[src/rtl/alu_issue_wb.sv]
// Issue/writeback controller for the execute ALU: decodes, issues operands
// from a local register file into a registered EX stage and writes results back.
module alu_issue_wb #(
    parameter int unsigned NREGS = 16,
    parameter int unsigned DW    = 8
) (
    input  logic                     clk,
    input  logic                     rst,
    input  logic                     instr_valid,
    output logic                     instr_ready,
    input  logic [4:0]               instr_op,
    input  logic [$clog2(NREGS)-1:0] instr_rd,
    input  logic [$clog2(NREGS)-1:0] instr_ra,
    input  logic [$clog2(NREGS)-1:0] instr_rb,
    output logic [4:0]               aluOp,
    output logic [DW-1:0]            srcA,
    output logic [DW-1:0]            srcB,
    input  logic [2*DW-1:0]          result,
    output logic                     wb_valid,
    output logic [$clog2(NREGS)-1:0] wb_rd,
    output logic [DW-1:0]            wb_data,
    output logic                     wb_ovf,
    output logic                     err_illegal,
    input  logic [$clog2(NREGS)-1:0] dbg_addr,
    output logic [DW-1:0]            dbg_data
);

    localparam int unsigned AW  = $clog2(NREGS);
    localparam int unsigned OPW = 5;

    localparam logic [OPW-1:0] OP_NOP   = 5'b00000;
    localparam logic [OPW-1:0] OP_PASSB = 5'b00001;
    localparam logic [OPW-1:0] OP_INC   = 5'b00100;

    logic [DW-1:0] regs [NREGS];

    logic          ex_wr;
    logic [AW-1:0] ex_rd;

    logic op_wr_c;
    logic op_illegal_c;
    logic hazard_c;
    logic accept_c;

    // Decode and RAW check against the single in-flight writer; the regfile
    // is updated at the EX edge, so a one-cycle stall replaces any bypass.
    always_comb begin
        op_wr_c      = (instr_op == OP_PASSB) || (instr_op == OP_INC);
        op_illegal_c = !op_wr_c && (instr_op != OP_NOP);
        hazard_c     = ex_wr && ((instr_ra == ex_rd) || (instr_rb == ex_rd));
    end

    assign instr_ready = !rst && !hazard_c;
    assign accept_c    = instr_valid && instr_ready;
    assign dbg_data    = regs[dbg_addr];

    // EX stage: load the accepted instruction or a zero bubble
    always_ff @(posedge clk) begin
        if (rst) begin
            aluOp       <= '0;
            srcA        <= '0;
            srcB        <= '0;
            ex_wr       <= 1'b0;
            ex_rd       <= '0;
            err_illegal <= 1'b0;
        end else if (accept_c) begin
            aluOp       <= op_illegal_c ? OPW'(0) : instr_op;
            srcA        <= regs[instr_ra];
            srcB        <= regs[instr_rb];
            ex_wr       <= op_wr_c;
            ex_rd       <= instr_rd;
            err_illegal <= op_illegal_c;
        end else begin
            aluOp       <= '0;
            srcA        <= '0;
            srcB        <= '0;
            ex_wr       <= 1'b0;
            err_illegal <= 1'b0;
        end
    end

    // Writeback: low byte goes to the regfile, high byte only raises wb_ovf
    always_ff @(posedge clk) begin
        if (rst) begin
            for (int i = 0; i < NREGS; i++) begin
                regs[i] <= '0;
            end
            wb_valid <= 1'b0;
            wb_rd    <= '0;
            wb_data  <= '0;
            wb_ovf   <= 1'b0;
        end else if (ex_wr) begin
            regs[ex_rd] <= result[DW-1:0];
            wb_valid    <= 1'b1;
            wb_rd       <= ex_rd;
            wb_data     <= result[DW-1:0];
            wb_ovf      <= |result[2*DW-1:DW];
        end else begin
            wb_valid <= 1'b0;
        end
    end

endmodule

[config.mk]
export PLATFORM = asap7
export DESIGN_NAME = alu_issue_wb
export DESIGN_NICKNAME = d
export VERILOG_FILES = /design/src/rtl/alu_issue_wb.sv
export SDC_FILE = /design/constraint.sdc
export NUM_CORES = 1
export LEC_CHECK = 0
export ABC_AREA = 1
export BUFFER_PORTS_ARGS = -buffer_cell BUFx3_ASAP7_75t_R
export CAP_MARGIN = 20
export CORE_MARGIN = 2
export CORE_UTILIZATION = 45
export CORNER = TC
export CTS_CLUSTER_DIAMETER = 15
export DETAILED_ROUTE_END_ITERATION = 8
export GPL_TIMING_DRIVEN = 1
export HOLD_SLACK_MARGIN = 3.0
export PLACE_DENSITY = 0.67
export SLEW_MARGIN = 20
export SYNTH_ARGS = -nofsm -noshare
export SYNTH_HDL_FRONTEND = slang
export SYNTH_SLANG_ARGS = --single-unit
export TNS_END_PERCENT = 20
[constraint.sdc]
# times in ps, capacitances in fF
create_clock -name clk -period 640 [get_ports clk]
set_input_delay 32 -clock clk [delete_from_list [all_inputs] [get_ports clk]]
set_output_delay 32 -clock clk [all_outputs]
set_load 10 [all_outputs]
## Word-level counts from Yosys, hierarchy flattened

Memory sizes are Yosys's and may differ from the RTL's. A register that Yosys moved wholly into a read port is not among the register bits.
Index checks and enable logic that the tools add are counted.

- Register bits after elaboration: 25
- RAM bits: 128
- Input port bits: 40
- Output and inout port bits: 45
- Logic and storage cells: 36
- Memories kept: 1

- Eq/ne operators: 4
- Muxes and demuxes: 8
- Bitwise gates (word level): 1
- Reduce and logical (&&, ||, !) cells: 14

Memories:

| name | depth | width | rd ports | clocked after Yosys merged registers in | write ports | RTL line | RTL |
|---|---|---|---|---|---|---|---|
| regs | 16 | 8 | 3 | 2 | 16 | 35 | `logic [DW-1:0] regs [NREGS];` |

Operators by type and width:

| cell | number |
|---|---|
| 8-bit OR reduction | 2 |
| 4-bit == test | 2 |
| 8-bit two-way mux | 1 |
| 1-bit two-way mux | 6 |
| 5-bit by 1-bit == test with 1-bit output, second input constant | 1 |
| 5-bit by 3-bit == test with 1-bit output, second input constant | 1 |
| 5-bit nonzero test | 1 |
| 1-bit logical AND | 4 |
| 4-bit two-way mux | 1 |
| 1-bit logical NOT | 3 |
| 3-bit OR reduction | 1 |
| 1-bit logical OR | 2 |
| 2-bit OR reduction | 1 |
| 1-bit NOT | 1 |

## Longest topological paths before layout

Gate-level depths: netlist of run 1.

- Word-level depth: 8
- Depth in mapped cells: 9
- Depth with buffers taken out: 7

## Worst setup path after synthesis of run 1

No wires, ideal clock.

- Path type: input to output
- Start point: in dbg_addr[1]
- End point: out dbg_data[2]
- Data arrival time: 239.8 ps
- Required time: 608.0 ps
- Slack: 368.2 ps
- Cell stages on the path: 9
- Buffers on the path: 2
- Path through: BUFx2 -> INVx1 -> BUFx2 -> AO21x1 -> AO21x1 -> AND2x2 -> AOI21x1 -> NAND2x1 -> NAND2x1

- Word-level cells in the longest chain between the ends: 1

RTL lines:

| what | RTL line | RTL |
|---|---|---|
| from (decl) | 24 | `input logic [$clog2(NREGS)-1:0] dbg_addr,` |
| memory 16 x 8 bit | n/a |  |
| to (decl) | 25 | `output logic [DW-1:0] dbg_data` |

No other way between the ends.

## Final worst setup path of run 1

- Start point: reg ex_wr
- End point: out instr_ready

- Word-level cells in the longest chain between the ends: 3

RTL lines:

| what | RTL line | RTL |
|---|---|---|
| from (decl) | 37 | `logic ex_wr;` |
| from (signal assigned) | 70 | `ex_wr <= op_wr_c;` |
| 1-bit logical AND | 50 | `hazard_c = ex_wr && ((instr_ra == ex_rd) \|\| (instr_rb == ex_rd));` |
| 1-bit logical NOT | 53 | `assign instr_ready = !rst && !hazard_c;` |
| 1-bit logical AND | 53 |  |
| to (decl) | 10 | `output logic instr_ready,` |

No other way between the ends.

==> results.sh, run 1 <==
export IMPL_run_status="finished clean"
export IMPL_setup_crit_start_kind="flop"
export IMPL_placed_area_um2=161
export IMPL_layout_worst_path_cycle_share_pct=64.3
export IMPL_fmax_mhz=2430
export IMPL_grt_overflow_total=0
export IMPL_worstMarginPinSlew_ps=205
export IMPL_grt_pass1_vias=10800
export IMPL_root_buffer="BUFx4_ASAP7_75t_R"
export IMPL_slew_viol_final=0
export IMPL_syn_area_um2=157
export IMPL_hpwl_um=3210
export IMPL_synth_sequential_area_ratio_pct=31.3
export IMPL_fillCellCount=1793
export IMPL_dieHeight_um=22.7
export IMPL_cp_data_required_time_ps=608
export IMPL_vias_per_cell=8.33
export IMPL_r2r_start="ex_wr"
export IMPL_post_synthesis_cells=1273
export IMPL_clock_sinks=169
export IMPL_buffers_on_ports=84
export IMPL_max_clock_path_buffers=2
export IMPL_min_path_cells=4
export IMPL_finalHoldViolations=0
export IMPL_post_route_cell_area_um2=171
export IMPL_worstPathArrival_ps=380
export IMPL_cts_setup_buffers=0
export IMPL_syn_avg_cell_area_um2=0.124
export IMPL_final_antenna_net_count=0
export IMPL_grt_first_pass_wirelength_um=6570
export IMPL_headroom_to_the_max_slew_limit_pct=35.9
export IMPL_hp_class="in2reg"
export IMPL_area_growth_syn_to_layout_pct=9.01
export IMPL_hold_end="wb_data[4]"
export IMPL_register_area_um2=49.3
export IMPL_cts_buffers_inserted=17
export IMPL_core_area_um2=342
export IMPL_peakVddDrop_uv=2110
export IMPL_grt_util_all_layers_pct=10.5
export IMPL_final_setup_skew_ps=5.99
export IMPL_synth_cell_type_count=31
export IMPL_reg2reg_to="regs[11][5]"
export IMPL_multi_input_comb_area_um2=94.3
export IMPL_starting_utilization_of_the_core_area_pct=46.0
export IMPL_routed_wire_length_per_instance_um=3.07
export IMPL_initial_drc_count=240
export IMPL_dr_total_vias=12500
export IMPL_finish_stage_setup_viols=0
export IMPL_worst_r2r_cell_count=5
export IMPL_worstSkewPairLatency_ps=88
export IMPL_drt_pass1_iterations=2
export IMPL_drive_above_1_share_pct=34.4
export IMPL_tritoncts="done"
export IMPL_post_route_min_period_ps=412
export IMPL_regToRegSetupSlack_ps=260
export IMPL_total_of_flip_flops_plus_latches_after_synthesis=169
export IMPL_core_rowCount=68
export IMPL_clkSlewWorstSetupHoldPaths_ps=16
export IMPL_setup_repair_after_global_routing_missed_its_margin="no"
export IMPL_pwr_density_cell_nw_per_um2=4570
export IMPL_htree_num_levels=4
export IMPL_die_width_um=22.7
export IMPL_maxCapViolations=0
export IMPL_ys_warnings_count=1
export IMPL_detail_route_drc_violations=0
export IMPL_route_final_wire_length_um=4600
export IMPL_finalSetupTns_ps=0
export IMPL_antenna_cells_inserted=0
export IMPL_grt_max_degree=50
export IMPL_die_area_um2=515
export IMPL_worstHoldStart="result[4]"
export IMPL_top_level_ports=85
export IMPL_critPathMaxFanout=17
export IMPL_path_class="reg2out"
export IMPL_leakagePower_nw=150
export IMPL_setup_worst_path_end_class="output pin"
export IMPL_finalWeightedCongestion=0.607
export IMPL_nNetsFinal=1388
## sequential cells by signal, summed over array words and instances (netlist names), 4 cells and up
name / count
aluOp: 5
regs: 128
wb_rd: 4
wb_data: 8
srcB: 8
ex_rd: 4
srcA: 8
## metal layers
layer / up-vias / global-route usage, % / routed length, µm
M1: 4527 / - / -
M2: 6995 / 22.4 / 1630
M3: 865 / 22.8 / 2380
M4: 76 / 3.23 / 480
M5: 0 / 2.16 / 114
M6: 0 / 0 / 0
M7: - / 0 / 0
## worst max-delay path by stage
stage,from,end,cells after the start,slack (ps)
floorplan,dbg_addr[1],dbg_data[2],9,368
global placement,dbg_addr[0],dbg_data[4],10,258
detailed placement,instr_ra[0],srcA[5],9,254
CTS,ex_wr,instr_ready,3,221
global route,ex_wr,instr_ready,3,208
finish,ex_wr,instr_ready,3,228
## cell type report
| type | instances | share of cell area, % |
|---|---|---|
| repair buffers | 149 | 7.15 |
| clock buffers | 29 | 3.31 |
| inverters | 128 | 3.32 |
| clock inverters | 2 | 0.0851 |
| multi-input cells | 880 | 55.0 |
| well taps | 136 | 2.31 |
| flip-flops and latches | 169 | 28.7 |
| tie cells | 3 | 0.0766 |
## cells in the mapped netlist (all sizes together)
cell    count  area [µm²]
OR3        14        1.22
BUF        95        7.99
AOI21     105        12.2
AND2       25        2.65
AO21      199        17.4
OAI22      64        9.33
NAND2     113        10.8
NOR2       71        6.33
OA21      150        15.3
XNOR2       8        1.28
AND3        6       0.525
AO22       64        9.33
XOR2        8        1.28
TIELO       1      0.0437
INV       128        5.66
OR2         7       0.612
NAND3       5       0.933
OR4         1       0.102
OAI21      38        4.43
DFFHQN    169        49.3
NOR3        2       0.452
## logic make-up after synthesis
kind of cell              Yosys count  share of synthesized area (%)
AOI/OAI and AO/OA                 620                           43.3
xor gates and xnor gates           16                           1.63
buffers and inverters             223                           8.68
DFF                               169                           31.3
other                               1                         0.0278
and+or+nand+nor                   244                           15.0
## layout by cell type, fill, tap and decap left out, types with 2 or more instances in the layout
cell	synthesis	routed
AO21x1_ASAP7_75t_R	199	199
INVx1_ASAP7_75t_R	124	122
DFFHQNx1_ASAP7_75t_R	169	169
AOI21x1_ASAP7_75t_R	105	105
AND3x1_ASAP7_75t_R	6	6
NAND2x1_ASAP7_75t_R	97	97
BUFx2_ASAP7_75t_R	76	61
TIELOx1_ASAP7_75t_R	1	3
AO22x2_ASAP7_75t_R	64	64
INVx2_ASAP7_75t_R	4	6
OR3x1_ASAP7_75t_R	14	14
NOR2x2_ASAP7_75t_R	2	2
NAND3x1_ASAP7_75t_R	4	4
OAI21x1_ASAP7_75t_R	38	38
NOR2x1_ASAP7_75t_R	69	69
BUFx3_ASAP7_75t_R	6	91
NAND2x2_ASAP7_75t_R	16	16
OA21x2_ASAP7_75t_R	150	150
XOR2x2_ASAP7_75t_R	8	8
INVx3_ASAP7_75t_R	0	2
OR2x2_ASAP7_75t_R	7	7
AND2x4_ASAP7_75t_R	8	8
BUFx10_ASAP7_75t_R	0	21
XNOR2x2_ASAP7_75t_R	8	8
BUFx24_ASAP7_75t_R	0	2
AND2x2_ASAP7_75t_R	17	17
OAI22x1_ASAP7_75t_R	64	64
## through the flow
step	cells	worst slack [ps]	hold slack [ps]	power, mW	util [%]
6_report	1496	228	7.92	0.783	50.1
5_1_grt	1496	208	3.25	0.797	50.1
4_1_cts	1491	221	3.44	0.782	50.0
3_5_place_dp	1408	254	58.4	0.483	47.2
3_3_place_gp	1408	258	58.4	0.482	47.2
2_1_floorplan	1275	368	40.8	0.461	-
## power breakdown
part	leakage, nW	switching, mW	internal [mW]
clock network	8.56	0.120	0.183
registers	37.1	0.00287	0.317
logic	105	0.0968	0.0637
## worst max-delay path, cell delays in order (launching register included)
cell,delay (ps)
DFFHQNx1_ASAP7_75t_R,109
INVx2_ASAP7_75t_R,67
AOI21x1_ASAP7_75t_R,57
BUFx3_ASAP7_75t_R,45
## timing repair
action                                 4_1_cts  5_1_grt
endpoints found under the hold margin       95        5
resized for setup                            0        0
hold buffers                                52        5
Note: power is estimated with default switching activity, not from simulation.
==> run 2: changes to the inputs <==
ABC_AREA = 0   (was 1)
PLACE_DENSITY = 0.7   (was 0.67)
clock period = 340 ps   (was 640 ps; I/O delays follow)
==> results.sh, run 2 <==
export IMPL_run_status="finished clean"
export IMPL_crit_slowest_cell="DFFHQNx1_ASAP7_75t_R"
export IMPL_setup_repair_after_global_routing_missed_its_margin="yes"
export IMPL_pwr_density_cell_nw_per_um2=8420
export IMPL_core_area_um2=333
export IMPL_detail_route_drc_violations=0
export IMPL_largest_register_ff_count=128
export IMPL_antenna_cells_inserted=0
export IMPL_cts_buffers_inserted=17
export IMPL_r2r_start="ex_rd[2]"
export IMPL_drive_above_1_share_pct=48.6
export IMPL_setup_worst_path_end_class="output pin"
export IMPL_nNetsFinal=1444
export IMPL_final_cells=1551
export IMPL_max_clock_path_buffers=2
export IMPL_synthArstFlopShare_pct=0
export IMPL_tritoncts="done"
export IMPL_layout_common_cells="NAND2x1_ASAP7_75t_R (210), OA211x2_ASAP7_75t_R (209), BUFx3_ASAP7_75t_R (161), DFFHQNx1_ASAP7_75t_R (155), OA21x2_ASAP7_75t_R (131)"
export IMPL_post_synthesis_cells=1276
export IMPL_peakVddDrop_uv=4350
export IMPL_clkSlewWorstSetupHoldPaths_ps=19
export IMPL_worst_r2r_cell_count=6
export IMPL_hold_ws_ps=7.35
export IMPL_final_design_utilization_pct=52.9
export IMPL_most_numerous_cell_in_the_yosys_netlist="NAND2x1_ASAP7_75t_R"
export IMPL_regToRegSetupSlack_ps=21
export IMPL_setup_crit_start_kind="flop"
export IMPL_maxCapViolations=0
export IMPL_dieHeight_um=22.5
export IMPL_grt_pass1_vias=11000
export IMPL_placed_area_um2=159
export IMPL_worstPathArrival_ps=315
export IMPL_most_crowded_layer_after_global_routing="M2"
export IMPL_synth_sequential_area_ratio_pct=31.9
export IMPL_fillCellCount=1704
export IMPL_dr_total_vias=13300
export IMPL_top_level_ports=85
export IMPL_p_int_mw=1.05
export IMPL_crit_path_cell_trace="NAND2x1 > OA211x2 > OR3x1 > AND3x1 > OR2x2 > BUFx4f"
export IMPL_grt_util_m3_pct=21.1
export IMPL_headroom_to_the_max_slew_limit_pct=31.8
export IMPL_drt_pass1_iterations=5
export IMPL_area_growth_syn_to_layout_pct=14.2
export IMPL_final_antenna_net_count=0
export IMPL_cp_data_required_time_ps=323
export IMPL_syn_area_um2=154
export IMPL_total_of_flip_flops_plus_latches_after_synthesis=169
export IMPL_grt_max_degree=49
export IMPL_hp_class="in2reg"
export IMPL_path_class="reg2out"
export IMPL_crit_path_max_cell_delay_ps=74
export IMPL_layout_cells_most_common="NAND2x1_ASAP7_75t_R"
export IMPL_post_place_cells=1405
export IMPL_route_final_wire_length_um=4610
export IMPL_finish_stage_setup_viols=0
export IMPL_reg2reg_to="ex_wr"
export IMPL_use_m4_pct=4.25
export IMPL_hpwl_um=3040
export IMPL_worst_slack_ps=7.90
export IMPL_root_buffer="BUFx4_ASAP7_75t_R"
export IMPL_starting_utilization_of_the_core_area_pct=46.3
export IMPL_grt_overflow_total=0
export IMPL_syn_avg_cell_area_um2=0.121
export IMPL_synth_area_leader_cell="DFFHQNx1_ASAP7_75t_R"
export IMPL_ys_flop_type="DFFHQNx1_ASAP7_75t_R"
export IMPL_leakagePower_nw=178
export IMPL_routed_wire_length_per_instance_um=2.97
export IMPL_post_route_min_period_ps=332
export IMPL_grt_first_pass_wirelength_um=6590
export IMPL_switching_share_pct=29.0
export IMPL_worstHoldStart="result[10]"
export IMPL_die_area_um2=507
export IMPL_sequential_share_of_power_pct=40.3
export IMPL_switching_power_mw=0.430
export IMPL_clock_sinks=169
export IMPL_worstMarginPinSlew_ps=218
export IMPL_pwr_share_comb_pct=17.6
export IMPL_globalRoutem2Util_pct=23.7
export IMPL_finalWeightedCongestion=0.608
export IMPL_synth_cell_type_count=31
export IMPL_vias_per_cell=8.57
export IMPL_clock_power_share_pct=42.0
export IMPL_htree_num_levels=4
export IMPL_synth_top_cells_by_area="DFFHQNx1_ASAP7_75t_R (32%), OA211x2_ASAP7_75t_R (16%), NAND2x1_ASAP7_75t_R (12%), OA21x2_ASAP7_75t_R (8.7%), BUFx2_ASAP7_75t_R (5.1%)"
export IMPL_finalHoldViolations=0
export IMPL_fmax_mhz=3010
export IMPL_worstSkewPairLatency_ps=90
export IMPL_initial_drc_count=589
export IMPL_synth_common_cells="NAND2x1_ASAP7_75t_R (210), OA211x2_ASAP7_75t_R (209), DFFHQNx1_ASAP7_75t_R (169)"
export IMPL_ys_warnings_count=1
export IMPL_worstSetupStartpoint="regs[15][6]"
export IMPL_critPathMaxFanout=4
export IMPL_buffers_on_ports=84
export IMPL_core_rowCount=67
export IMPL_critical_path_endpoint="dbg_data[6]"
export IMPL_finalSetupTns_ps=0
export IMPL_place_ws_ps=37.6
export IMPL_final_setup_skew_ps=7.10
export IMPL_die_width_um=22.5
export IMPL_post_route_cell_area_um2=176
export IMPL_slew_viol_final=0
export IMPL_grt_util_all_layers_pct=10.5
export IMPL_largest_register="regs"
export IMPL_synth_top_area_share_pct=31.9
export IMPL_layout_worst_path_cycle_share_pct=97.7
export IMPL_overall_power_mw=1.48
==> run 2: worst max-delay path: cells and delay by family, from the launching register on <==
family | cells | cell delay (ps)
AO/OA/AOI/OAI | 1 | 38
flip-flops | 1 | 74
AND/OR/NAND/NOR | 4 | 85
buffers and inverters | 1 | 27
==> run 2: layout make-up <==
cell class              count  area, µm²  share of cell area [%]
flip-flops and latches    169       49.5                    28.1
inverters                 124       5.44                    3.09
clock buffers              22       5.23                    2.97
clock inverters            10       2.27                    1.29
repair buffers            243       21.5                    12.2
well taps                 134       3.91                    2.22
multi-input cells         846       88.3                    50.1
tie cells                   3      0.131                  0.0745
==> run 2: worst min path at each step <==
stage,endpoint,cells after the start
final,wb_ovf,5
after detailed placement,aluOp[0],2
after floorplan,aluOp[0],1
after global routing,wb_ovf,5
after global placement,aluOp[0],2
after CTS,wb_ovf,5
==> run 2: cell families after synthesis <==
kind of cell	Yosys count	synth area share, %
AND/OR/NAND/NOR	336	19.3
AO/OA/AOI/OAI	502	37.1
other	1	0.0283
buffers and inverters	260	10.8
XOR/XNOR	8	0.869
flip-flops	169	31.9
==> run 2: power by group through the flow <==
stage / clock network, mW / logic (mW) / registers (mW)
floorplan: 0 / 0.196 / 0.620
global placement: 0 / 0.242 / 0.622
detailed placement: 0 / 0.243 / 0.622
CTS: 0.622 / 0.257 / 0.600
global route: 0.640 / 0.269 / 0.598
finish: 0.624 / 0.262 / 0.599
==> run 2: routing by layer <==
metal / part of all wire [%] / routed length (µm) / vias to the layer above
M3: 48 / 2220 / 1174
M5: 2.1 / 97 / 3
M6: 0.13 / 6 / 0
M4: 15 / 711 / 88
M2: 34 / 1570 / 7173
M7: 0 / 0 / -
M1: - / - / 4852
==> run 2: what timing repair did <==
item,4_1_cts,5_1_grt
endpoints found under the setup margin,1,8
pin swaps,0,1
gates resized for setup,3,18
setup buffers,4,50
hold buffers,60,0
hold endpoints to repair,151,0
